===== src/rtl/gated_count_bank.sv =====
// gated_count_bank: gated pulse counter that latches each window total into a bank of hold registers
// with per-channel valid/overflow flags, done/sel_err strobes and an activity toggle.
module gated_count_bank #(
    parameter int WIDTH    = 16,
    parameter int CHANNELS = 4,
    parameter int SEL_W    = 2,
    parameter bit SATURATE = 1'b1
) (
    input  logic                      clock,
    input  logic                      reset_n,
    input  logic                      gate,
    input  logic                      pulse,
    input  logic [SEL_W-1:0]          sel,
    input  logic [CHANNELS-1:0]       ack,
    input  logic                      clear,
    output logic [WIDTH-1:0]          live_count,
    output logic [CHANNELS*WIDTH-1:0] hold_data,
    output logic [CHANNELS-1:0]       valid,
    output logic [CHANNELS-1:0]       ovf,
    output logic                      done,
    output logic                      sel_err,
    output logic                      activity
);
    typedef enum logic [1:0] {IDLE, COUNT, LATCH} state_t;

    state_t              state_q, state_d;
    logic [WIDTH-1:0]    acc_q, acc_d;
    logic                wovf_q, wovf_d;
    logic [SEL_W-1:0]    sel_q, sel_d;
    logic [WIDTH-1:0]    hold_q [CHANNELS];
    logic [WIDTH-1:0]    hold_d [CHANNELS];
    logic [CHANNELS-1:0] valid_q, valid_d, ovf_q, ovf_d, wr_ch;
    logic                done_q, done_d, sel_err_q, sel_err_d, activity_q, activity_d;
    logic                counted, at_max, in_range, write;

    always_ff @(posedge clock or negedge reset_n) begin
        if (!reset_n) state_q <= IDLE;
        else          state_q <= state_d;
    end

    always_comb begin
        state_d = clear ? IDLE :
                  state_q == IDLE  ? (gate ? COUNT : IDLE) :
                  state_q == COUNT ? (gate ? COUNT : LATCH) : IDLE;
    end

    always_comb begin
        counted    = !clear && gate && pulse && (state_q == IDLE || state_q == COUNT);
        at_max     = &acc_q;
        in_range   = 32'(sel_q) < CHANNELS;
        write      = !clear && state_q == LATCH && in_range;
        acc_d      = (clear || state_q == LATCH) ? '0 :
                     state_q == IDLE ? (gate ? WIDTH'(pulse) : '0) :
                     counted ? (at_max ? (SATURATE ? acc_q : '0) : acc_q + WIDTH'(1)) : acc_q;
        // window overflow survives into LATCH, where it is copied out, then drops
        wovf_d     = (clear || state_q != COUNT) ? 1'b0 : wovf_q | (counted && at_max);
        sel_d      = clear ? '0 : (state_q == COUNT && !gate) ? sel : sel_q;
        done_d     = write;
        sel_err_d  = !clear && state_q == LATCH && !in_range;
        activity_d = activity_q ^ counted;
        wr_ch      = '0;
        for (int c = 0; c < CHANNELS; c++) begin
            wr_ch[c]   = write && 32'(sel_q) == c;
            hold_d[c]  = clear ? '0 : wr_ch[c] ? acc_q : hold_q[c];
            valid_d[c] = !clear && (wr_ch[c] || (valid_q[c] && !ack[c]));
            ovf_d[c]   = clear ? 1'b0 : wr_ch[c] ? wovf_q : ovf_q[c];
        end
    end

    always_ff @(posedge clock or negedge reset_n) begin
        if (!reset_n) begin
            acc_q      <= '0;
            wovf_q     <= 1'b0;
            sel_q      <= '0;
            valid_q    <= '0;
            ovf_q      <= '0;
            done_q     <= 1'b0;
            sel_err_q  <= 1'b0;
            activity_q <= 1'b0;
            for (int c = 0; c < CHANNELS; c++) hold_q[c] <= '0;
        end else begin
            acc_q      <= acc_d;
            wovf_q     <= wovf_d;
            sel_q      <= sel_d;
            valid_q    <= valid_d;
            ovf_q      <= ovf_d;
            done_q     <= done_d;
            sel_err_q  <= sel_err_d;
            activity_q <= activity_d;
            for (int c = 0; c < CHANNELS; c++) hold_q[c] <= hold_d[c];
        end
    end

    for (genvar g = 0; g < CHANNELS; g++) begin : g_flat
        assign hold_data[g*WIDTH +: WIDTH] = hold_q[g];
    end

    assign live_count = acc_q;
    assign valid      = valid_q;
    assign ovf        = ovf_q;
    assign done       = done_q;
    assign sel_err    = sel_err_q;
    assign activity   = activity_q;
endmodule


===== config.mk =====
export PLATFORM = asap7
export DESIGN_NAME = gated_count_bank
export DESIGN_NICKNAME = d
export VERILOG_FILES = /design/src/rtl/gated_count_bank.sv
export SDC_FILE = /design/constraint.sdc
export NUM_CORES = 1
export LEC_CHECK = 0
export BUFFER_PORTS_ARGS = -buffer_cell BUFx3_ASAP7_75t_R
export CAP_MARGIN = 25
export CORE_AREA = 1.2 1.2 15.1 15.3
export CORNER = BC
export CTS_CLUSTER_DIAMETER = 5
export DETAILED_ROUTE_END_ITERATION = 8
export DIE_AREA = 0 0 16.3 16.5
export GPL_ROUTABILITY_DRIVEN = 0
export GPL_TIMING_DRIVEN = 0
export SYNTH_ARGS = -nofsm -noshare
export SYNTH_HDL_FRONTEND = slang
export SYNTH_SLANG_ARGS = --single-unit

===== constraint.sdc =====
# times in ps, capacitances in fF
create_clock -name clock -period 220 [get_ports clock]
set_clock_uncertainty 5 [all_clocks]
set_input_delay 22 -clock clock [delete_from_list [all_inputs] [get_ports clock]]
set_output_delay 22 -clock clock [all_outputs]
set_load 2 [all_outputs]

==> results.sh, run 1 <==
export IMPL_outcome="complete, no violations"
export IMPL_layout_nets=696
export IMPL_drt_iter0_markers=170
export IMPL_place_hpwl_mm=1.15
export IMPL_ys_flop_type="DFFASRHQNx1"
export IMPL_grt_pass1_wl_mm=2.43
export IMPL_worstPathArrival_ps=249
export IMPL_async_flop_share=1.00
export IMPL_stdcell_count=792
export IMPL_initial_utilization=0.347
export IMPL_cp_start_kind="register"
export IMPL_synth_cells=456
export IMPL_core_area_um2=190
export IMPL_leakage_nw=48.1
export IMPL_crit_type="reg2reg"
export IMPL_yosysSeqAreaShare=0.545
export IMPL_syn_area_um2=66.1
export IMPL_wl_m4_um=154
export IMPL_power_density_nw_per_um2=10500
export IMPL_num_vias=4889
export IMPL_grt_max_degree=47
export IMPL_rows=51
export IMPL_synthTopCellsByArea="DFFASRHQNx1 54%, OA211x2 13%, NAND2x1 9.8%"
export IMPL_hold_viol_final=0
export IMPL_setup_tns_ps=0
export IMPL_numPortBuffers=100
export IMPL_fmax_mhz=4570
export IMPL_fin_crit_sh=0.995
export IMPL_slowest_delay_ps=46
export IMPL_path_common_cell="OR4x1"
export IMPL_cp_cell_sequence="OR5x1, OR4x1, OR4x1, OR3x1, AOI21x1"
export IMPL_clkSinkCount=95
export IMPL_drc_errors=0
export IMPL_drt_m2_wl_um=607
export IMPL_fin_area_um2=86.4
export IMPL_clock_latency_ps=49
export IMPL_die_w_um=16.3
export IMPL_wl_m3_um=754
export IMPL_cts_htree_levels=3
export IMPL_drive_gt1_frac=0.391
export IMPL_placed_cells=753
export IMPL_dieArea_um2=269
export IMPL_boundaryPins=102
export IMPL_rsz0062_at_grt="yes"
export IMPL_avgViaCountPerCell=6.17
export IMPL_yosysTopAreaCellShare=0.545
export IMPL_cts_tree="built"
export IMPL_holdWs_ps=4.07
export IMPL_placed_area_um2=82.2
export IMPL_synth_top_area_cell="DFFASRHQNx1"
export IMPL_slowest_stage="DFFASRHQNx1"
export IMPL_cp_data_required_time_ps=250
export IMPL_hold_path_class="in2reg"
export IMPL_die_y_um=16.5
export IMPL_maxCapViolations=0
export IMPL_diodes=0
export IMPL_critPathTopFamily="simple AND/OR/NAND/NOR gates"
export IMPL_crit_buf_inv=0
export IMPL_ant_nets=0
export IMPL_grt_pass1_vias=4456
export IMPL_slew_viol_final=0
export IMPL_crit_fanout=4
export IMPL_slew_headroom=0.679
export IMPL_cts_buffers=9
export IMPL_worst_pin_slew_ps=103
export IMPL_ir_drop_uv=3140
export IMPL_finalSetupViolCount=0
export IMPL_clk_pin_slew_worst_paths_ps=20
export IMPL_clockBufferDepth=2
export IMPL_fin_crit_ps=219
export IMPL_dpl_worst_slack_ps=-18.4
export IMPL_track_usage=0.0728
export IMPL_end_kind="register"
export IMPL_avgRoutedWirePerCell_um=1.98
export IMPL_routed_wl_mm=1.57
export IMPL_setup_slack_ps=1.12
export IMPL_drtPass1Iterations=5
export IMPL_syn_mean_instance_area_um2=0.145
export IMPL_yosys_warnings=1
export IMPL_overflow=0
export IMPL_area_delta_synth_final_pct=30.7
export IMPL_synth_cell_types=25
export IMPL_ys_seq_elements=95
export IMPL_clockRootBuffer="BUFx4"
[where the power goes]
part	leakage, nW	total [mW]	switching [mW]	internal [mW]
Sequential	9.49	0.374	0.00605	0.368
Combinational	37.0	0.103	0.0636	0.0390
Clock	1.60	0.429	0.215	0.214
Total	48.1	0.905	0.285	0.621
[layer usage]
layer  global-route usage  up-vias  share of wire
M7                      0        -              0
M3                  0.142      313           0.48
M1                      -     1812              -
M5                 0.0223        0          0.031
M2                  0.166     2698           0.39
M4                 0.0267       66          0.098
M6                      0        0              0
[synthesized netlist by cell type, drive strengths merged, types with 4 or more instances]
master / number
INV: 99
DFFASRHQN: 95
NAND2: 75
OA211: 71
BUF: 37
OR3: 14
AND3: 13
OR4: 8
NOR2: 7
OAI21: 7
XNOR2: 6
AND2: 5
OA21: 5
AOI21: 4
[worst paths after layout]
| path | start | to | slack, ps | cells past startpoint |
|---|---|---|---|---|
| max | live_count[4] | live_count[15] | 1 | 5 |
| min | pulse | wovf_q | 4 | 5 |
| max reg2reg | live_count[4] | live_count[15] | 1 | 5 |
| min reg2reg | valid[1] | valid[1] | 48 | 2 |
| max in group asynchronous | reset_n | hold_data[47] | 135 | 5 |
| min in group asynchronous | reset_n | hold_data[40] | 6 | 4 |
[repair_timing]
| action | 4_1_cts | 5_1_grt |
|---|---|---|
| gates cloned | 0 | 0 |
| setup buffers | 8 | 1 |
| hold endpoints to repair | 60 | 0 |
| endpoints found under the setup margin | 31 | 45 |
| hold buffers | 20 | 0 |
| pin swaps | 4 | 1 |
| resized for setup | 6 | 11 |
[worst register-to-register path: cells and delay by family (launching register included)]
family | cells | stage delay, ps
AO/OA/AOI/OAI | 1 | 10
flip-flops | 1 | 46
AND/OR/NAND/NOR | 4 | 145
[state kept, by name (all words and copies together), names as in the netlist]
name	flops
hold_data	64
live_count	16
ovf	4
valid	4
sel_q	2
state_q	2
activity	1
done	1
wovf_q	1
[final cells by class]
class	instances	area [µm²]
clock buffers	15	1.88
well taps	102	2.97
repair buffers	130	11.3
flip-flops and latches	95	36.0
clock inverters	1	0.0875
plain buffers	31	2.64
multi-input cells	223	22.9
fillers	1018	104
tie cells	96	4.20
inverters	99	4.34
[cell families (layout without fill, tap and decap cells)]
group / Yosys count / after routing / synth area share
compound gates: 88 / 88 / 0.154
xor+xnor: 6 / 6 / 0.0146
buf+inv: 136 / 276 / 0.108
flops: 95 / 95 / 0.545
other cells: 2 / 96 / 0.00132
simple gates: 129 / 129 / 0.178
[cell usage in the layout, fill, tap and decap left out, drive strengths merged]
master     instances
BUF              176
AND3              13
INV              100
OR4                8
TIELO              1
NAND2             75
AO21               1
NOR3               2
AND2               5
OA21               5
AOI21              4
OR3               14
OR5                2
DFFASRHQN         95
AND4               2
OA211             71
OAI21              7
NOR2               7
XNOR2              6
AND5               1
TIEHI             95
[stage by stage]
step | power (mW) | utilization
finish | 0.905 | 0.454
global route | 0.939 | 0.454
CTS | 0.910 | 0.454
detailed placement | 0.480 | 0.432
global placement | 0.477 | 0.430
floorplan | 0.440 | -
Note: power is estimated with default switching activity, not from simulation.
==> run 2: changes to the inputs <==
- ABC_AREA: unset -> 1
- CORE_AREA: 1.2 1.2 15.1 15.3 -> 1.2 1.2 15.5 15.7
- DIE_AREA: 0 0 16.3 16.5 -> 0 0 16.7 16.9
- clock period: 220 -> 240 ps (I/O delays scaled with it)
==> run 2 against run 1 <==
  * Utilization decreased by 0.98 points
  * Final cell count increased by 5.2%
  * Fmax decreased by 3.7%
  * Non-clock buffer count decreased by 16
  * Total power decreased by 6.3%
  * Critical path depth increased by 3
  * Sequential power decreased by 9.1%
  * Final area increased by 4.9%
  * Sequential share of layout area decreased by 1.9 points
  * Combinational power increased by 17%
  * Critical endpoint is now hold_data[23]
  * Largest power group unchanged
  * Highest routed layer unchanged
==> results.sh, run 2 <==
export IMPL_rows=53
export IMPL_slew_viol_final=0
export IMPL_yosys_warnings=1
export IMPL_track_usage=0.0663
export IMPL_ys_seq_elements=95
export IMPL_grt_busiest_layer="M2"
export IMPL_outcome="complete, no violations"
export IMPL_synth_cell_types=28
export IMPL_layout_commonest_cell="BUFx3"
export IMPL_layout_nets=733
export IMPL_dieArea_um2=282
export IMPL_worst_pin_slew_ps=80.1
export IMPL_avgRoutedWirePerCell_um=1.77
export IMPL_grtUsagem2=0.142
export IMPL_holdWs_ps=2.68
export IMPL_crit_fanout=10
export IMPL_clkSinkCount=95
export IMPL_rsz0062_at_grt="no"
export IMPL_crit_start="state_q[1]"
export IMPL_ant_nets=0
export IMPL_num_vias=4712
export IMPL_stdcell_count=833
export IMPL_diodes=0
export IMPL_placed_cells=792
export IMPL_grt_util_m3=0.140
export IMPL_cp_start_kind="register"
export IMPL_core_area_um2=204
export IMPL_grt_max_degree=52
export IMPL_power_density_nw_per_um2=9370
export IMPL_yosysSeqAreaShare=0.510
export IMPL_syn_mean_instance_area_um2=0.143
export IMPL_synth_top_area_cell="DFFASRHQNx1"
export IMPL_drtPass1Iterations=3
export IMPL_area_delta_synth_final_pct=28.3
export IMPL_cts_buffers=9
export IMPL_use_m4=0.0165
export IMPL_place_hpwl_mm=1.20
export IMPL_slew_headroom=0.750
export IMPL_r2r_start="state_q[1]"
export IMPL_ff_latch_area_um2=36.0
export IMPL_ys_flop_type="DFFASRHQNx1"
export IMPL_cts_resized=0
export IMPL_clock_latency_ps=49
export IMPL_clockBufferDepth=2
export IMPL_worstPathArrival_ps=257
export IMPL_end_kind="register"
export IMPL_fmax_mhz=4400
export IMPL_leakage_nw=44.5
export IMPL_fin_crit_ps=227
export IMPL_grt_pass1_vias=4627
export IMPL_drive_gt1_frac=0.257
export IMPL_layout_common_cells="110 x BUFx3, 100 x NAND2x1, 97 x INVx1"
export IMPL_largest_reg_flops=64
export IMPL_maxCapViolations=0
export IMPL_die_w_um=16.7
export IMPL_routed_wl_mm=1.48
export IMPL_overflow=0
export IMPL_yosysTopAreaCellShare=0.510
export IMPL_drc_errors=0
export IMPL_finalSetupViolCount=0
export IMPL_cts_tree="built"
export IMPL_hold_path_class="in2reg"
export IMPL_initial_utilization=0.346
export IMPL_ir_drop_uv=2970
export IMPL_hold_viol_final=0
export IMPL_synth_most_common_cell="NAND2x1"
export IMPL_die_y_um=16.9
export IMPL_synth_common_cells="100 x NAND2x1, 97 x INVx1, 95 x DFFASRHQNx1"
export IMPL_fillCellCount=1096
export IMPL_multiInputGateArea_um2=28.2
export IMPL_clk_pin_slew_worst_paths_ps=21
export IMPL_async_flop_share=1.00
export IMPL_worstHoldStart="gate"
export IMPL_synthTopCellsByArea="DFFASRHQNx1 51%, OAI21x1 14%, NAND2x1 12%"
export IMPL_setup_tns_ps=0
export IMPL_cp_data_required_time_ps=270
export IMPL_numPortBuffers=99
export IMPL_grt_pass1_wl_mm=2.37
export IMPL_power_total_uw=849
export IMPL_synth_cells=492
export IMPL_syn_area_um2=70.6
export IMPL_boundaryPins=102
export IMPL_crit_type="reg2reg"
export IMPL_cts_htree_levels=3
export IMPL_drt_iter0_markers=73
export IMPL_fin_crit_sh=0.947
export IMPL_clockRootBuffer="BUFx4"
export IMPL_avgViaCountPerCell=5.66
## run 2: area by class of cell
| cell class | instances | area share |
|---|---|---|
| Clock buffer | 13 | 0.0187 |
| Multi-Input combinational cell | 276 | 0.312 |
| Sequential cell | 95 | 0.398 |
| Tie cell | 96 | 0.0464 |
| Tap cell | 106 | 0.0341 |
| Inverter | 99 | 0.0485 |
| Clock inverter | 3 | 0.00290 |
| Buffer | 20 | 0.0204 |
| Timing Repair Buffer | 125 | 0.120 |
## run 2: logic make-up after synthesis
family / share of synthesized area
and+or+nand+nor: 0.221
DFF: 0.510
buffers and inverters: 0.0884
AOI/OAI and AO/OA: 0.172
other: 0.00124
xor gates and xnor gates: 0.00682
## run 2: routing by layer
metal	part of all wire	wire, µm
M4	0.056	83
M2	0.39	583
M5	0.038	56
M6	0	0
M7	0	0
M3	0.51	754
## run 2: where the power goes
part	leakage [nW]	total (mW)	switching (mW)	internal (mW)
registers	9.48	0.340	0.00499	0.335
clock network	1.61	0.389	0.202	0.187
logic	33.5	0.120	0.0803	0.0395
## run 2: worst max-delay path, stage by stage (launching register included)
cell and delay (ps):
DFFASRHQNx1 54, INVx1 15, AND3x1 25, AND2x2 19, NAND2x1 11, NAND2x1 28
BUFx3 31, NAND2x1 11, OAI21x1 7
## run 2: repair_timing
item | 4_1_cts | 5_1_grt
setup buffers | 2 | 0
hold buffers | 23 | 0
endpoints found under the hold margin | 54 | 0
setup endpoints to repair | 7 | 0
## run 2: per-stage QoR
stage | instance area, µm² | utilization | setup WS, ps
2_1_floorplan | 74.7 | - | 15.2
3_3_place_gp | 86.4 | 0.424 | -5.25
3_5_place_dp | 86.8 | 0.425 | -6.59
4_1_cts | 90.6 | 0.444 | 14.7
5_1_grt | 90.6 | 0.444 | 4.29
6_report | 90.6 | 0.444 | 12.6
## run 2: path summary, 6_finish.rpt
path	to	slack, ps	cells after the start
setup reg to reg	hold_data[23]	13	8
hold / removal	state_q[1]	3	4
min in group asynchronous	live_count[4]	11	4
setup / recovery	hold_data[23]	13	8
max in group asynchronous	hold_data[11]	159	5
hold reg to reg	hold_data[17]	33	1
==> run 3: changes to the inputs <==
- BUFFER_PORTS_ARGS: -buffer_cell BUFx3_ASAP7_75t_R -> -buffer_cell BUFx2_ASAP7_75t_R
==> run 3 against run 2 <==
  * Setup slack better by 1.6 ps
  * Utilization decreased by 0.79 points
  * First-iteration DRC count up 1.4%
  * Via count up 1.7%
==> results.sh, run 3 (synthesis results as in run 2) <==
export IMPL_worst_pin_slew_ps=57.0
export IMPL_fin_crit_sh=0.941
export IMPL_cp_start_kind="register"
export IMPL_rr_endpoint="hold_data[23]"
export IMPL_hold_end="state_q[1]"
export IMPL_clock_latency_ps=49
export IMPL_drt_iter0_markers=74
export IMPL_end_kind="register"
export IMPL_routed_wl_mm=1.49
export IMPL_worstPathArrival_ps=255
export IMPL_cts_tree="built"
export IMPL_clkSinkCount=95
export IMPL_placed_cells=793
export IMPL_ff2ff_path_depth=8
export IMPL_core_area_um2=204
export IMPL_power_total_uw=792
export IMPL_layout_common_cells="130 x BUFx2, 100 x NAND2x1, 97 x INVx1"
export IMPL_cp_data_required_time_ps=269
export IMPL_grt_pass1_wl_mm=2.39
export IMPL_ir_drop_uv=2830
export IMPL_rsz0062_at_grt="no"
export IMPL_area_delta_synth_final_pct=26.1
export IMPL_clockRootBuffer="BUFx4"
export IMPL_setup_slack_ps=14.2
export IMPL_avgViaCountPerCell=5.76
export IMPL_ant_nets=0
export IMPL_hold_depth=4
export IMPL_layout_nets=733
export IMPL_fin_crit_ps=226
export IMPL_clockBufferDepth=2
export IMPL_finalSetupViolCount=0
export IMPL_grt_max_degree=44
export IMPL_rrSetupSlack_ps=14
export IMPL_slowest_stage="DFFASRHQNx1"
export IMPL_overflow=0
export IMPL_cts_buffers=9
export IMPL_place_hpwl_mm=1.20
export IMPL_crit_type="reg2reg"
export IMPL_drtPass1Iterations=3
export IMPL_track_usage=0.0666
export IMPL_numPortBuffers=99
export IMPL_cts_htree_levels=3
export IMPL_clk_pin_slew_worst_paths_ps=21
export IMPL_worstHoldStart="gate"
export IMPL_hold_path_class="in2reg"
export IMPL_slew_viol_final=0
export IMPL_wl_m4_um=79
export IMPL_slowest_delay_ps=55
export IMPL_path_common_cell="NAND2x1"
export IMPL_largest_reg_flops=64
export IMPL_fillCellCount=1109
export IMPL_holdWs_ps=4.18
export IMPL_num_vias=4792
export IMPL_initial_utilization=0.346
export IMPL_outcome="complete, no violations"
export IMPL_maxCapViolations=0
export IMPL_drc_errors=0
export IMPL_r2r_start="state_q[1]"
export IMPL_diodes=0
export IMPL_hold_viol_final=0
export IMPL_boundaryPins=102
export IMPL_avgRoutedWirePerCell_um=1.79
export IMPL_grt_pass1_vias=4612
export IMPL_layout_commonest_cell="BUFx2"
export IMPL_rows=53
export IMPL_wl_m3_um=776
export IMPL_dieArea_um2=282
export IMPL_drive_gt1_frac=0.256
export IMPL_power_density_nw_per_um2=8900
export IMPL_stdcell_count=832
export IMPL_leakage_nw=41.1
export IMPL_drt_m2_wl_um=585
export IMPL_crit_fanout=10
export IMPL_fin_util=0.436
export IMPL_die_w_um=16.7
export IMPL_cp_cell_sequence="INVx1, AND3x1, AND2x2, NAND2x1, NAND2x1, BUFx3, NAND2x1, OAI21x1"
export IMPL_dpl_worst_slack_ps=-8.53
export IMPL_die_y_um=16.9
export IMPL_slew_headroom=0.822
export IMPL_fmax_mhz=4430
[run 3: critical path, delay by kind of cell, from the launching register on]
family,cells,cell delay (ps)
AO/OA/AOI/OAI,1,7
buffers and inverters,2,46
flip-flops,1,55
AND/OR/NAND/NOR,5,93
[run 3: worst max-delay path by stage]
| stage | from | endpoint | slack (ps) | cells after the start |
|---|---|---|---|---|
| 2_1_floorplan | live_count[1] | live_count[0] | 15 | 7 |
| 3_3_place_gp | live_count[1] | live_count[0] | -5 | 7 |
| 3_5_place_dp | live_count[1] | live_count[0] | -9 | 7 |
| 4_1_cts | state_q[1] | hold_data[39] | 14 | 8 |
| 5_1_grt | live_count[1] | live_count[11] | 3 | 7 |
| 6_report | state_q[1] | hold_data[23] | 14 | 8 |
[run 3: stage by stage]
stage / area [µm²] / TNS [ps]
after floorplan: 74.7 / 0
after global placement: 85.0 / -29.0
after detailed placement: 85.6 / -53.8
after CTS: 89.0 / 0
after global routing: 89.0 / 0
final: 89.0 / 0
[run 3: layer usage]
metal | GRT usage | vias up | part of all wire
M4 | 0.0168 | 70 | 0.053
M3 | 0.141 | 207 | 0.52
M6 | 0 | 0 | 0
M2 | 0.145 | 2669 | 0.39
M5 | 0.0212 | 0 | 0.034
M1 | - | 1846 | -
M7 | 0 | - | 0
[run 3: layout make-up]
cell class                 count  area, µm²  share of cell area
sequential                    95       36.0               0.405
multi-input combinational    276       28.2               0.317
timing repair buffer         125       9.64               0.108
inverter                      99       4.39              0.0493
tie                           96       4.20              0.0472
tap                          106       3.09              0.0347
buffer                        20       1.85              0.0208
clock buffer                  10       1.15              0.0129
clock inverter                 5      0.394             0.00443
[run 3: power breakdown]
part / leakage [nW] / switching (mW) / internal (mW) / total (mW)
logic: 30.5 / 0.0807 / 0.0378 / 0.119
clock network: 1.19 / 0.204 / 0.130 / 0.334
registers: 9.48 / 0.00496 / 0.335 / 0.340
total: 41.1 / 0.290 / 0.502 / 0.792
[run 3: timing repair]
action                                  in CTS  in global routing
endpoints found under the setup margin       7                  0
resized for setup                            0                  0
setup buffers                                2                  0
endpoints found under the hold margin       24                  0
hold buffers                                22                  0
